### src/rtl/bfp_frame_exponent_pkg.sv
// Shared definitions for the block-floating-point exponent path: control states
// and the exponent width shared with the downstream right-shift scaler.
package bfp_pkg;

    typedef enum logic [0:0] {
        IDLE  = 1'b0,
        ACCUM = 1'b1
    } state_t;

    // Width of the exponent / shift-magnitude bus for a given frame length.
    function automatic int exp_width(input int nfft);
        return $clog2(nfft) + 1;
    endfunction

endpackage

### src/rtl/bfp_frame_exponent_sign_headroom.sv
// Combinational redundant-sign-bit counter: number of leading bits equal to the
// sign bit, minus one (0 .. DATA_WIDTH-1).
module sign_headroom #(
    parameter int DATA_WIDTH = 16
) (
    input  logic [DATA_WIDTH-1:0]         i_data,
    output logic [$clog2(DATA_WIDTH)-1:0] o_headroom
);

    localparam int HW = $clog2(DATA_WIDTH);

    logic [HW-1:0] w_count;
    logic          w_run;

    // Walk down from just below the sign bit until the first bit that differs.
    always_comb begin
        w_count = '0;
        w_run   = 1'b1;
        for (int k = DATA_WIDTH - 2; k >= 0; k--) begin
            if (w_run && (i_data[k] == i_data[DATA_WIDTH-1])) begin
                w_count = w_count + HW'(1);
            end else begin
                w_run = 1'b0;
            end
        end
    end

    assign o_headroom = w_count;

endmodule

### src/rtl/bfp_frame_exponent.sv
// Per-frame block-floating-point exponent detector: tracks the minimum sign
// headroom over NFFT complex samples and publishes it once per frame.
module bfp_frame_exponent
    import bfp_pkg::*;
#(
    parameter int DATA_WIDTH = 16,
    parameter int NFFT       = 128
) (
    input  logic                        clk,
    input  logic                        rst,
    input  logic                        valid_in,
    input  logic                        sof_in,
    input  logic signed [DATA_WIDTH-1:0] data_in_r,
    input  logic signed [DATA_WIDTH-1:0] data_in_i,
    output logic [exp_width(NFFT)-1:0]  exp_out,
    output logic                        exp_valid,
    output logic                        busy
);

    localparam int            CW       = $clog2(NFFT);
    localparam int            HW       = $clog2(DATA_WIDTH);
    localparam int            EW       = exp_width(NFFT);
    localparam logic [CW-1:0] LAST_IDX = CW'(NFFT - 1);
    localparam logic [HW-1:0] HR_MAX   = HW'(DATA_WIDTH - 1);

    logic [CW-1:0]         r_count;
    state_t                r_state;
    logic                  w_last;

    logic                  r_acc_valid;
    logic                  r_acc_last;
    logic                  r_acc_sof;
    logic [DATA_WIDTH-1:0] r_acc_r;
    logic [DATA_WIDTH-1:0] r_acc_i;

    logic                  r_s1_valid;
    logic                  r_s1_last;
    logic                  r_s1_sof;
    logic [DATA_WIDTH-1:0] r_s1_r;
    logic [DATA_WIDTH-1:0] r_s1_i;

    logic [HW-1:0]         r_min;
    logic [HW-1:0]         w_hr_r;
    logic [HW-1:0]         w_hr_i;
    logic [HW-1:0]         w_hr_sample;
    logic [HW-1:0]         w_base;
    logic [HW-1:0]         w_merged;

    // A resync sample is always index 0, so it can never close a frame.
    assign w_last = !sof_in && (r_count == LAST_IDX);

    always_ff @(posedge clk or posedge rst) begin
        if (rst) begin
            r_count <= '0;
            r_state <= IDLE;
        end else if (valid_in) begin
            if (sof_in) begin
                r_count <= CW'(1);
                r_state <= ACCUM;
            end else begin
                r_count <= r_count + CW'(1);
                r_state <= w_last ? IDLE : ACCUM;
            end
        end
    end

    always_ff @(posedge clk or posedge rst) begin
        if (rst) begin
            r_acc_valid <= 1'b0;
            r_acc_last  <= 1'b0;
            r_acc_sof   <= 1'b0;
            r_acc_r     <= '0;
            r_acc_i     <= '0;
        end else begin
            r_acc_valid <= valid_in;
            if (valid_in) begin
                r_acc_last <= w_last;
                r_acc_sof  <= sof_in;
                r_acc_r    <= data_in_r;
                r_acc_i    <= data_in_i;
            end
        end
    end

    always_ff @(posedge clk or posedge rst) begin
        if (rst) begin
            r_s1_valid <= 1'b0;
            r_s1_last  <= 1'b0;
            r_s1_sof   <= 1'b0;
            r_s1_r     <= '0;
            r_s1_i     <= '0;
        end else begin
            r_s1_valid <= r_acc_valid;
            r_s1_last  <= r_acc_last;
            r_s1_sof   <= r_acc_sof;
            r_s1_r     <= r_acc_r;
            r_s1_i     <= r_acc_i;
        end
    end

    sign_headroom #(
        .DATA_WIDTH(DATA_WIDTH)
    ) u_headroom_r (
        .i_data    (r_s1_r),
        .o_headroom(w_hr_r)
    );

    sign_headroom #(
        .DATA_WIDTH(DATA_WIDTH)
    ) u_headroom_i (
        .i_data    (r_s1_i),
        .o_headroom(w_hr_i)
    );

    assign w_hr_sample = (w_hr_r < w_hr_i) ? w_hr_r : w_hr_i;
    assign w_base      = r_s1_sof ? HR_MAX : r_min;
    assign w_merged    = (w_hr_sample < w_base) ? w_hr_sample : w_base;

    // The closing sample publishes and reloads in the same edge, so a following
    // frame's first sample always merges into a fresh minimum.
    always_ff @(posedge clk or posedge rst) begin
        if (rst) begin
            r_min     <= HR_MAX;
            exp_out   <= '0;
            exp_valid <= 1'b0;
        end else begin
            exp_valid <= 1'b0;
            if (r_s1_valid) begin
                if (r_s1_last) begin
                    exp_out   <= EW'(w_merged);
                    exp_valid <= 1'b1;
                    r_min     <= HR_MAX;
                end else begin
                    r_min <= w_merged;
                end
            end
        end
    end

    assign busy = (r_state == ACCUM);

endmodule

### config.mk
export PLATFORM = asap7
export DESIGN_NAME = bfp_frame_exponent
export DESIGN_NICKNAME = d
export VERILOG_FILES = /design/src/rtl/bfp_frame_exponent_pkg.sv /design/src/rtl/bfp_frame_exponent_sign_headroom.sv /design/src/rtl/bfp_frame_exponent.sv
export SDC_FILE = /design/constraint.sdc
export NUM_CORES = 1
export LEC_CHECK = 0
export BUFFER_PORTS_ARGS = -buffer_cell BUFx2_ASAP7_75t_R
export CAP_MARGIN = 10
export CELL_PAD_IN_SITES_DETAIL_PLACEMENT = 0
export CELL_PAD_IN_SITES_GLOBAL_PLACEMENT = 1
export CORE_MARGIN = 1
export CORE_UTILIZATION = 41
export CORNER = WC
export CTS_CLUSTER_DIAMETER = 50
export DETAILED_ROUTE_END_ITERATION = 16
export GPL_TIMING_DRIVEN = 0
export PLACE_DENSITY_LB_ADDON = 0.12
export SLEW_MARGIN = 20
export SYNTH_ARGS = -nofsm -noshare
export SYNTH_HDL_FRONTEND = slang
export SYNTH_SLANG_ARGS = --single-unit
### constraint.sdc
# times in ps, capacitances in fF
create_clock -name clk -period 638 [get_ports clk]
set_input_delay 127.6 -clock clk [delete_from_list [all_inputs] [get_ports clk]]
set_output_delay 127.6 -clock clk [all_outputs]
set_load 0.5 [all_outputs]
Word level (Yosys, flattened, before mapping) --
Cells that the tools add are included.
Word-level totals: word-level logic and storage cells 175, input port bits 36, flip-flop bits (word level) 87
Operators by class: $add $sub $neg 29, equal/unequal tests 31, reductions and logical operators 31, multiplexer cells 67, order comparisons 2
Operators by type and width (count):
- $mux W4 | 32
- $add A4 B1 Y4 const B | 28
- $mux W1 | 34
- $eq A1 B1 Y1 | 30
- $logic_and A1 B1 Y1 | 29
- $lt A4 B4 Y1 | 2
- $add A7 B1 Y7 const B | 1
- $eq A7 B7 Y1 const B | 1
- $mux W7 | 1
- $reduce_and A2 Y1 | 1
- $logic_not A1 Y1 | 1

Depth between registers and ports, before layout --
Gate-level depths: netlist (run 1).
word-level depth 35, gate-level depth with buffers 13, gate-level depth less buffers 11

Cells and area by module --
Synthesis (run 1) repeated with hierarchy kept, for this count alone.
Second synthesis, totals: cells, all modules 483, area, all modules 66.981 um^2
Modules (own cells, without submodules):
- bfp_frame_exponent | sequential area each 32.980 um^2, cells an instance 341, times used 1, area an instance 53.275 um^2
- sign_headroom | sequential area each 0.000 um^2, cells an instance 71, times used 2, area an instance 6.853 um^2

Worst setup path before layout (run 1) --
No wires, ideal clock.
kind reg-to-reg, start point reg r_s1_r[12], end point reg r_min[0], library setup time 39.2 ps, path slack -43.1 ps, required time 598.8 ps, arrival time 641.9 ps, stages on the path, launching flop included 13, period minus slack after synthesis 681.1 ps, path through DFFASRHQNx1 > OR5x2 > OR2x2 > BUFx6f > AO221x1 > BUFx6f > OA211x2 > AO21x2 > XNOR2x1 > AO221x1 > AO21x2 > AND4x1 > AOI221x1
Between the ends: word-level cells in the longest chain between the ends 32
Ends and longest elaborated chain:
- start: declaration | line bfp_frame_exponent.sv:39 | logic [DATA_WIDTH-1:0] r_s1_r;
- start signal: assignment | line bfp_frame_exponent.sv:96 | r_s1_r <= r_acc_r;
- $eq A1 B1 Y1 (*) | line bfp_frame_exponent_sign_headroom.sv:20 | if (w_run && (i_data[k] == i_data[DATA_WIDTH-1])) begin
- $logic_and A1 B1 Y1 (*) | line bfp_frame_exponent_sign_headroom.sv:20
- $mux W4 or $mux W1 (tied branches) | line bfp_frame_exponent_sign_headroom.sv:20
- $add A4 B1 Y4 or $logic_and A1 B1 Y1 (tied branches) | line bfp_frame_exponent_sign_headroom.sv:21, bfp_frame_exponent_sign_headroom.sv:20
- $mux W4 or $mux W1 (tied branches) | line bfp_frame_exponent_sign_headroom.sv:20
- $add A4 B1 Y4 or $logic_and A1 B1 Y1 (tied branches) | line bfp_frame_exponent_sign_headroom.sv:21, bfp_frame_exponent_sign_headroom.sv:20
- $mux W4 or $mux W1 (tied branches) | line bfp_frame_exponent_sign_headroom.sv:20
- $add A4 B1 Y4 or $logic_and A1 B1 Y1 (tied branches) | line bfp_frame_exponent_sign_headroom.sv:21, bfp_frame_exponent_sign_headroom.sv:20
- (+16 left out)
- $mux W4 or $mux W1 (tied branches) | line bfp_frame_exponent_sign_headroom.sv:20
- $add A4 B1 Y4 or $logic_and A1 B1 Y1 (tied branches) | line bfp_frame_exponent_sign_headroom.sv:21, bfp_frame_exponent_sign_headroom.sv:20
- $mux W4 (*) | line bfp_frame_exponent_sign_headroom.sv:20
- $lt A4 B4 Y1 | line bfp_frame_exponent.sv:115 | assign w_hr_sample = (w_hr_r < w_hr_i) ? w_hr_r : w_hr_i;
- $mux W4 (*) | line bfp_frame_exponent.sv:115
- $lt A4 B4 Y1 | line bfp_frame_exponent.sv:117 | assign w_merged = (w_hr_sample < w_base) ? w_hr_sample : w_base;
- $mux W4 (*) | line bfp_frame_exponent.sv:117
- $mux W4 (*) | line bfp_frame_exponent.sv:129 | if (r_s1_last) begin
- end signal: assignment | line bfp_frame_exponent.sv:134 | r_min <= w_merged;
- end: declaration | line bfp_frame_exponent.sv:42 | logic [HW-1:0] r_min;
Every way passes the cells marked *; elsewhere a longest branch is shown, timed or not. A chain may end at the register's enable or synchronous reset.

Worst setup path after layout (run 1) --
start point reg r_s1_i[15], end point reg exp_out[0]
Between the ends: word-level cells in the longest chain between the ends 34
Ends and longest elaborated chain:
- start: declaration | line bfp_frame_exponent.sv:40 | logic [DATA_WIDTH-1:0] r_s1_i;
- start signal: assignment | line bfp_frame_exponent.sv:97 | r_s1_i <= r_acc_i;
- $eq A1 B1 Y1 | line bfp_frame_exponent_sign_headroom.sv:20
- $mux W1 | line bfp_frame_exponent_sign_headroom.sv:20
- $add A4 B1 Y4 or $logic_and A1 B1 Y1 (tied branches) | line bfp_frame_exponent_sign_headroom.sv:21, bfp_frame_exponent_sign_headroom.sv:20
- $mux W4 or $mux W1 (tied branches) | line bfp_frame_exponent_sign_headroom.sv:20
- $add A4 B1 Y4 or $logic_and A1 B1 Y1 (tied branches) | line bfp_frame_exponent_sign_headroom.sv:21, bfp_frame_exponent_sign_headroom.sv:20
- $mux W4 or $mux W1 (tied branches) | line bfp_frame_exponent_sign_headroom.sv:20
- $add A4 B1 Y4 or $logic_and A1 B1 Y1 (tied branches) | line bfp_frame_exponent_sign_headroom.sv:21, bfp_frame_exponent_sign_headroom.sv:20
- $mux W4 or $mux W1 (tied branches) | line bfp_frame_exponent_sign_headroom.sv:20
- (+18 left out)
- $add A4 B1 Y4 or $logic_and A1 B1 Y1 (tied branches) | line bfp_frame_exponent_sign_headroom.sv:21, bfp_frame_exponent_sign_headroom.sv:20
- $mux W4 or $mux W1 (tied branches) | line bfp_frame_exponent_sign_headroom.sv:20
- $add A4 B1 Y4 or $logic_and A1 B1 Y1 (tied branches) | line bfp_frame_exponent_sign_headroom.sv:21, bfp_frame_exponent_sign_headroom.sv:20
- $mux W4 (*) | line bfp_frame_exponent_sign_headroom.sv:20
- $lt A4 B4 Y1 | line bfp_frame_exponent.sv:115
- $mux W4 (*) | line bfp_frame_exponent.sv:115
- $lt A4 B4 Y1 | line bfp_frame_exponent.sv:117
- $mux W4 (*) | line bfp_frame_exponent.sv:117
- end signal: assignment | line bfp_frame_exponent.sv:130 | exp_out <= EW'(w_merged);
- end: declaration | line bfp_frame_exponent.sv:15 | output logic [exp_width(NFFT)-1:0] exp_out,
Marks and branches as above.

==> results of run 1 <==
[worst max-delay path by stage]
stage,to,slack [ps],depth (start not counted)
finish,exp_out[0]$_DFFE_PP0P_,-31,11
detailed placement,exp_out[0]$_DFFE_PP0P_,-81,13
global route,exp_out[0]$_DFFE_PP0P_,-53,12
floorplan,exp_out[0]$_DFFE_PP0P_,-42,12
global placement,exp_out[0]$_DFFE_PP0P_,-78,13
CTS,exp_out[0]$_DFFE_PP0P_,-31,12
[power by group through the flow]
stage | Clock (W) | Combinational (W) | Sequential [W]
after global routing | 0.0000821 | 0.0000649 | 0.000130
after CTS | 0.0000780 | 0.0000610 | 0.000129
final | 0.0000764 | 0.0000609 | 0.000129
after detailed placement | 0 | 0.0000579 | 0.000133
after global placement | 0 | 0.0000559 | 0.000133
after floorplan | 0 | 0.0000480 | 0.000131
[state kept, by name, indices dropped and copies added, names as in the netlist, 4 cells and up]
register  cells
r_count       7
r_s1_r       16
r_min         4
r_acc_i      16
r_acc_r      16
r_s1_i       16
exp_out       4
[repair_timing]
item	CTS	global route
setup buffers	16	3
resized for setup	7	0
endpoints found under the setup margin	5	4
endpoints found under the hold margin	0	0
pin swaps	13	1
[cell families after synthesis]
kind of cell               count (synthesis)  synth area share [%]
DFF                                       87                  50.4
xor gates and xnor gates                   9                  2.23
AOI/OAI and AO/OA                        113                  20.4
and+or+nand+nor                          135                  19.4
other                                      2                 0.134
buffers and inverters                     89                  7.27
adders and majority gates                  1                 0.201
[per-layer routing]
metal  vias up  global-route usage [%]  part of all wire, %
M7           -                       0                    0
M6           0                       0                    0
M5           0                    3.01                  4.5
M4          42                    1.97                  6.5
M3         149                    13.2                   49
M2        2360                    14.5                   40
M1        1677                       -                    -
[stage by stage]
step	instances	TNS (ps)	worst slack [ps]	hold WS, ps	power, W
detailed placement	661	-315	-81.3	72.9	0.000191
finish	694	-114	-31.4	35.8	0.000266
floorplan	525	-168	-42.4	67.2	0.000179
global route	694	-197	-53.4	27.2	0.000277
global placement	658	-306	-77.9	73.0	0.000188
CTS	691	-113	-31.3	32.0	0.000268
[worst max-delay path, stage by stage, from the launching register on]
cell,delay (ps)
DFFASRHQNx1,92
BUFx3,44
OR5x1,76
OR2x2,46
AO222x2,75
AO21x1,40
AO32x1,55
OR4x1,60
AND3x4,42
AO21x2,49
AND4x1,33
AOI221x1,23
[cell usage in the layout (no fill, tap or decap), types with 4 or more instances in the layout]
master,instances
AND3x1,9
OR4x1,5
OR3x1,16
XNOR2x2,4
NAND2x1,55
OR2x2,8
AOI221x1,4
XOR2x2,4
INVx1,66
DFFASRHQNx1,87
AOI21x1,6
BUFx3,4
BUFx2,72
TIELOx1,4
AND4x1,6
NOR2x1,11
BUFx4,9
TIEHIx1,87
AND2x2,10
OA211x2,5
OA21x2,46
OAI21x1,9
AO21x1,20
[layout make-up]
| cell class | instances | area, µm² | area share (%) |
|---|---|---|---|
| Inverter | 68 | 3.05 | 3.84 |
| Multi-Input combinational cell | 258 | 28.0 | 35.3 |
| Buffer | 20 | 1.71 | 2.15 |
| Tap cell | 92 | 2.68 | 3.38 |
| Sequential cell | 87 | 33.0 | 41.5 |
| Timing Repair Buffer | 63 | 5.38 | 6.77 |
| Clock inverter | 4 | 0.335 | 0.422 |
| Tie cell | 91 | 3.98 | 5.01 |
| Clock buffer | 11 | 1.33 | 1.67 |
==> metrics, run 1 <==
status complete, but fails checks; failing checks setup timing; HP Class in2async; Yosys cell types 48; Startpoint Class flop; share of cells above drive strength 1 32.7%; vias per cell 6.09; post-synth top area share 50.4%; WL/cell 1.56 µm; DRC errors left 0; wire length on M2 435 µm; fin crit period 669 ps; WP data arrival 732 ps; cts bufs inserted 9; final setup margin -31.4 ps; setup slack, reg-to-reg -31 ps; Seq/Total Area, Yosys 50.4%; most frequent cells after synthesis DFFASRHQNx1 (87), INVx1 (67), NAND2x1 (56), OA21x2 (46), AO21x1 (20); area of the die 214 µm²; Critical R2R Capture exp_out[0]$_DFFE_PP0P_; dominant cell type by area after synthesis DFFASRHQNx1; critical path required time 701 ps; Post-DP Area 76.0 µm²; WL M3 526 µm; Clock power frac 28.7%; maximum buffer depth of the clock tree 2; crit path from r_s1_i[15]$_DFF_PP0_; first-pass GRT wire length 1.83 mm; Die Y 14.6 µm; Leak 722 nW; Sink Count 87; Critical Path End Type flop; Setup Crit Path Kind reg2reg; Fill cells 859; Avg Cell Area, Syn 0.150 µm²; final setup vio count 4; max_cap viols 0; Syn. warnings 1; Switching Power 0.0000849 W; Core Util, Final 50.8%; drt total wl 1.08 mm; crit path max fanout 8; Slew @ Worst Pin 94.5 ps; starting DRC count in detailed routing 96; DP Wirelength 818 µm; Pwr per Cell Area 3350 nW/µm²; IO buf count 41; Ports 46; clock latency on the worst-skew pair 96 ps; Reg clk slew, reported paths 39 ps; fin area 79.4 µm²; GPL Wtd Cong 0.518; Sw Ratio 31.9%; largest net degree at the start of global routing 33; Post-synth ARST share 100%; worst clock skew 6.68 ps; RSZ-0062 raised after global routing yes; VDD IR-drop max 0.00108 V; Comb power frac 22.9%; number of global-route vias before repair 4118; H-tree lvl count 3; initial cell density of the core 41.8%; root buf cell BUFx4; Area Growth Syn to Fin 21.5%; total gr overflow 0; Global Route Usage Sum 6.63%; via count 4228; worst r2r src r_s1_i[15]$_DFF_PP0_; fin crit share 105%; FF+latch count, synth 87; First-pass DRT Iterations 4; row cnt 46; post-synthesis cell count 436; top post-synthesis cells by area DFFASRHQNx1 (50%), NAND2x1 (7.5%), OA21x2 (7.2%); CTS tree done; Slew HR 70.5%; ANT nets after route 0; Slew Viols, Final 0; DIE WIDTH 14.6 µm; worst r2r path cells 11; fin nets 634; M4 Wirelength 70 µm; predominant post-synthesis flop cell DFFASRHQNx1; Fin. Hold Viols 0; n_diodes 0; Int Pwr 0.000181 W; most frequent cell after synthesis DFFASRHQNx1; Sequential Power Share 48.4%; Fmax achieved 1.49 GHz; Hold Buf Count CTS 0; Core Box Area 156 µm²; post-synthesis cell area 65.4 µm²
Note: power is estimated with default switching activity, not from simulation.
==> run 2, diff against run 1 <==
--- a/config.mk
+++ b/config.mk
@@ -19,4 +19,6 @@
 export SLEW_MARGIN = 20
 export SYNTH_ARGS = -nofsm -noshare
 export SYNTH_HDL_FRONTEND = slang
+export SYNTH_HIERARCHICAL = 1
+export SYNTH_MINIMUM_KEEP_SIZE = 0
 export SYNTH_SLANG_ARGS = --single-unit
==> run 2 against run 1 <==
The run still ends with setup timing unresolved. Sequential power down 3%. Worst setup slack worse by 93 ps. Clock power up 2.7%. Non-clock buffer count up 15. Critical path depth up 8. Register-to-register slack worse by 93 ps. Sequential cell count unchanged. Largest power group unchanged.
==> metrics, run 2 <==
status complete, but fails checks; failing checks setup timing; via count 4390; RSZ-0062 raised after global routing yes; First-pass DRT Iterations 3; M4 Wirelength 57 µm; vias per cell 5.81; share of cells above drive strength 1 32.8%; final setup margin -124 ps; Sink Count 87; final setup vio count 6; Seq/Total Area, Yosys 49.2%; Syn. warnings 34; post-synthesis cell area 67.0 µm²; HP Class in2reg; number of global-route vias before repair 4252; WHS Endpoint r_acc_valid$_DFF_PP0_; Hold Buf Count CTS 0; Core Box Area 162 µm²; fin crit period 762 ps; Fin. Hold Viols 0; Core Util, Final 50.9%; Slew @ Worst Pin 157 ps; DRC errors left 0; DIE WIDTH 14.8 µm; starting DRC count in detailed routing 88; max_cap viols 0; H-tree lvl count 3; ANT nets after route 0; Slew HR 50.9%; Avg Cell Area, Syn 0.139 µm²; area of the die 218 µm²; WL/cell 1.44 µm; VDD IR-drop max 0.000990 V; most frequent cell after synthesis INVx1; Hold Crit Start valid_in; Yosys cell types 36; post-synthesis cell count 483; WP data arrival 822 ps; GPL Wtd Cong 0.535; critical path required time 698 ps; Critical Path End Type flop; FF+latch count, synth 87; drt total wl 1.09 mm; Reg clk slew, reported paths 39 ps; root buf cell BUFx4; worst r2r src r_s1_i[15]$_DFF_PP0_; top post-synthesis cells by area DFFASRHQNx1 (49%), NAND2x1 (7.2%), INVx1 (7.0%); n_diodes 0; clock latency on the worst-skew pair 94 ps; dominant cell type by area after synthesis DFFASRHQNx1; worst r2r path cells 19; Area Growth Syn to Fin 23.0%; predominant post-synthesis flop cell DFFASRHQNx1; fin crit share 119%; CP peak stage delay 91 ps; CTS tree done; Cell Count, Final, Fillers Out 756; Placed Cells 708; Pwr per Cell Area 3320 nW/µm²; DP Wirelength 799 µm; WL M3 528 µm; Global Route Usage Sum 6.54%; commonest non-fill, non-tap cell in the layout INVx1; Fill cells 916; largest net degree at the start of global routing 31; WP buf/inv 7; maximum buffer depth of the clock tree 2; Cells on Worst Hold Path 1; cell family with the largest share of critical-path delay compound AO/OA/AOI/OAI gates; Critical R2R Capture r_min[2]$_DFFE_PP1P_; wire length on M2 463 µm; initial cell density of the core 41.4%; cts bufs inserted 9; Ports 46; total gr overflow 0; first-pass GRT wire length 1.86 mm; fin nets 694; Final Power 0.000274 W; Startpoint Class flop; Fmax achieved 1.31 GHz; IO buf count 40; most frequent cells after synthesis INVx1 (107), DFFASRHQNx1 (87), NAND2x1 (55), OA21x2 (44), AND3x1 (21); crit path cell chain INVx1 -> BUFx6f -> OR5x1 -> NOR2x2 -> BUFx3 -> OR2x2 -> AO32x1 -> AOI21x1 -> INVx1 -> OR3x1 -> OA211x2 -> BUFx3 -> OAI21x1 -> AO32x1 -> AO32x1 -> BUFx3 -> BUFx6f -> NOR2x2 -> AOI211x1; crit path max fanout 5; Slew Viols, Final 0; worst clock skew 6.99 ps; CP max-delay cell DFFASRHQNx1; post-synth top area share 49.2%; Leak 794 nW; setup slack, reg-to-reg -124 ps; Die Y 14.8 µm; Post-synth ARST share 100%; WHS 31.6 ps; Setup Crit Path Kind reg2reg; row cnt 47; most frequent cells in the layout INVx1 (94), DFFASRHQNx1 (87), TIEHIx1 (87)
==> run 2: changes by cell type in the layout (fill, tap and decap cells not counted), moves of 6 or more <==
cell	before	now
AND3x1	9	19
BUFx6f	2	8
INVx2	1	13
OAI21x1	9	17
BUFx2	72	80
INVx1	66	94
==> run 2: cell families (layout without fill, tap and decap cells) <==
kind of cell	count (synthesis)	in the layout	share of synthesized area [%]
flip-flops	87	87	49.2
other	2	91	0.131
AND/OR/NAND/NOR	137	137	18.6
buffers and inverters	131	221	10.1
XOR/XNOR	7	7	1.68
AO/OA/AOI/OAI	119	119	20.3
==> run 2: report_power, final <==
| part | internal, W | switching (W) | total [W] |
|---|---|---|---|
| registers | 0.000117 | 0.00000815 | 0.000125 |
| logic | 0.0000341 | 0.0000355 | 0.0000701 |
| clock network | 0.0000357 | 0.0000428 | 0.0000785 |
| total | 0.000187 | 0.0000865 | 0.000274 |
==> run 2: final cells by class <==
| type | instances | area [µm²] | share of cell area, % |
|---|---|---|---|
| clock buffer | 12 | 1.47 | 1.79 |
| multi-input combinational | 263 | 27.6 | 33.5 |
| inverter | 108 | 4.97 | 6.04 |
| timing repair buffer | 77 | 6.56 | 7.96 |
| sequential | 87 | 33.0 | 40.0 |
| tap | 94 | 2.74 | 3.33 |
| clock inverter | 3 | 0.306 | 0.372 |
| tie | 91 | 3.98 | 4.83 |
| buffer | 21 | 1.78 | 2.16 |
==> run 2: how the worst max path moves through the flow <==
stage,slack (ps),cells after the start,to,startpoint
4_1_cts,-132,16,exp_out[2]$_DFFE_PP0P_,r_s1_r[15]$_DFF_PP0_
5_1_grt,-151,19,r_min[2]$_DFFE_PP1P_,r_s1_i[15]$_DFF_PP0_
3_3_place_gp,-159,17,exp_out[0]$_DFFE_PP0P_,r_s1_r[15]$_DFF_PP0_
3_5_place_dp,-161,17,exp_out[1]$_DFFE_PP0P_,r_s1_r[15]$_DFF_PP0_
6_report,-124,19,r_min[2]$_DFFE_PP1P_,r_s1_i[15]$_DFF_PP0_
2_1_floorplan,-131,16,exp_out[0]$_DFFE_PP0P_,r_s1_r[15]$_DFF_PP0_
==> run 2: timing repair <==
action	4_1_cts	5_1_grt
setup endpoints to repair	6	6
gates cloned	1	0
setup buffers	27	7
gates resized for setup	11	4
pin swaps	10	15
==> run 2: metal layers <==
| metal | GRT usage, % | up-vias | part of all wire [%] |
|---|---|---|---|
| M7 | 0 | - | 0 |
| M6 | 0 | 0 | 0 |
| M5 | 2.48 | 0 | 3.5 |
| M4 | 1.86 | 33 | 5.2 |
| M3 | 13.1 | 109 | 49 |
| M2 | 14.7 | 2437 | 43 |
| M1 | - | 1811 | - |
==> run 2: worst reg2reg max path, stage delays in order, from the launching register on <==
cell and delay, ps:
DFFASRHQNx1 91, INVx1 22, BUFx6f 30, OR5x1 42, NOR2x2 22, BUFx3 33
OR2x2 36, AO32x1 48, AOI21x1 23, INVx1 18, OR3x1 45, OA211x2 62
BUFx3 32, OAI21x1 19, AO32x1 37, AO32x1 56, BUFx3 46, BUFx6f 30
NOR2x2 15, AOI211x1 21
==> run 2: per-stage QoR <==
stage | worst slack (ps) | TNS (ps) | instance area (µm²)
after global placement | -159 | -879 | 76.7
after detailed placement | -161 | -896 | 77.4
after CTS | -132 | -784 | 81.8
final | -124 | -720 | 82.4
after global routing | -151 | -876 | 82.4
after floorplan | -131 | -709 | 71.0
==> run 3, diff against run 2 <==
--- a/config.mk
+++ b/config.mk
@@ -14,7 +14,6 @@
 export CORNER = WC
 export CTS_CLUSTER_DIAMETER = 50
 export DETAILED_ROUTE_END_ITERATION = 16
-export GPL_TIMING_DRIVEN = 0
 export PLACE_DENSITY_LB_ADDON = 0.12
 export SLEW_MARGIN = 20
 export SYNTH_ARGS = -nofsm -noshare
==> constraint.sdc (replaced) <==
# times in ps, capacitances in fF
create_clock -name clk -period 780 [get_ports clk]
set_input_delay 156 -clock clk [delete_from_list [all_inputs] [get_ports clk]]
set_output_delay 156 -clock clk [all_outputs]
set_load 0.5 [all_outputs]
==> run 3 against run 2 <==
The run now ends clean. Register-to-register slack improved by 150 ps. Sequential cell count unchanged. Global-route usage decreased by 0.26 points. Clock skew decreased by 0.53 ps. Combinational power decreased by 24%. Sequential power is 18% lower.
==> metrics, run 3 (synthesis results as in run 2) <==
Leak 723 nW; fin crit share 96.5%; Startpoint Class flop; Fmax achieved 1.33 GHz; crit path cell chain INVx1 -> OR5x1 -> NOR2x2 -> OA21x2 -> OAI21x1 -> AO32x1 -> OA211x2 -> AO21x2 -> OR4x1 -> AO32x1 -> AO32x1 -> BUFx6f -> AND2x2 -> OAI22x1; Reg clk slew, reported paths 42 ps; first-pass GRT wire length 1.80 mm; area of the die 218 µm²; fin crit period 753 ps; number of global-route vias before repair 4208; Critical Path End Type flop; IO buf count 41; vias per cell 5.91; Post-DP Area 77.4 µm²; Pwr per Cell Area 2720 nW/µm²; row cnt 47; clock latency on the worst-skew pair 95 ps; root buf cell BUFx4; RSZ-0062 raised after global routing no; fin area 79.6 µm²; final setup vio count 0; TNS Setup 0 ps; crit path max fanout 12; # resized after CTS 0; max_cap viols 0; Slew Viols, Final 0; maximum buffer depth of the clock tree 2; largest net degree at the start of global routing 69; fin nets 674; Sink Count 87; CP peak stage delay 90 ps; Slew @ Worst Pin 171 ps; status finished, final reports clean; WL/cell 1.41 µm; VDD IR-drop max 0.000800 V; most frequent cells in the layout INVx1 (102), DFFASRHQNx1 (87), TIEHIx1 (87); WP data arrival 813 ps; CP max-delay cell OR5x1; CTS tree done; n_diodes 0; worst clock skew 6.46 ps; critical path required time 840 ps; Die Y 14.8 µm; share of cells above drive strength 1 28.9%; Hold Buf Count CTS 0; most frequent CP cell AO32x1; cell family with the largest share of critical-path delay compound AO/OA/AOI/OAI gates; Slew HR 46.4%; Global Route Usage Sum 6.28%; starting DRC count in detailed routing 159; DIE WIDTH 14.8 µm; commonest non-fill, non-tap cell in the layout INVx1; First-pass DRT Iterations 2; Core Box Area 162 µm²; Fin. Hold Viols 0; DP Wirelength 779 µm; WP buf/inv 2; cts bufs inserted 9; via count 4354; initial cell density of the core 41.4%; H-tree lvl count 3; ANT nets after route 0; total gr overflow 0; Post-CTS Setup Inserts 0; drt total wl 1.04 mm; Ports 46; DRC errors left 0; GPL Wtd Cong 0.522; Area Growth Syn to Fin 18.9%; HP Class reg2reg; Setup Crit Path Kind reg2reg
run 3: changes by cell type in the layout (fill, tap and decap cells not counted), sizes merged:
cell / change
BUF: -22
INV: +3
run 3: where the power goes:
part / internal [W] / switching, W
clock: 0.0000230 / 0.0000373
sequential: 0.0000955 / 0.00000702
combinational: 0.0000255 / 0.0000274
run 3: metal layers:
layer	part of all wire, %	GRT usage (%)	routed length, µm	up-vias
M7	0	0	0	-
M6	0	0	0	0
M5	3.9	2.56	41	0
M4	5.7	1.90	59	37
M3	49	12.5	511	127
M2	41	13.9	426	2418
M1	-	-	-	1772
run 3: final timing paths:
kind / startpoint / endpoint / slack, ps / cells after the start
worst max-delay path: r_s1_r[13]$_DFF_PP0_ / exp_out[0]$_DFFE_PP0P_ / 27 / 14
worst min-delay path: r_acc_valid$_DFF_PP0_ / r_s1_valid$_DFF_PP0_ / 67 / 1
worst max register to register: r_s1_r[13]$_DFF_PP0_ / exp_out[0]$_DFFE_PP0P_ / 27 / 14
worst min register to register: r_acc_valid$_DFF_PP0_ / r_s1_valid$_DFF_PP0_ / 67 / 1
max in group asynchronous: rst / r_s1_r[9]$_DFF_PP0_ / 521 / 4
min in group asynchronous: rst / r_acc_r[0]$_DFFE_PP0P_ / 71 / 2
run 3: stage by stage:
step / power, W / std cells / setup slack, ps / utilization (%) / hold slack, ps
floorplan: 0.000149 / 572 / 3.66 / - / 67.2
global placement: 0.000157 / 719 / 39.8 / 47.9 / 69.6
detailed placement: 0.000158 / 719 / 29.2 / 47.9 / 68.4
CTS: 0.000218 / 735 / 23.8 / 48.9 / 67.7
global route: 0.000225 / 737 / 1.28 / 49.2 / 63.3
finish: 0.000216 / 737 / 27.4 / 49.2 / 67.0
run 3: layout make-up:
class | instances | area [µm²]
fillers | 882 | 82.1
flip-flops and latches | 87 | 33.0
multi-input cells | 263 | 27.2
repair buffers | 78 | 6.27
inverters | 108 | 4.86
tie cells | 91 | 3.98
well taps | 94 | 2.74
clock buffers | 10 | 1.09
clock inverters | 6 | 0.539
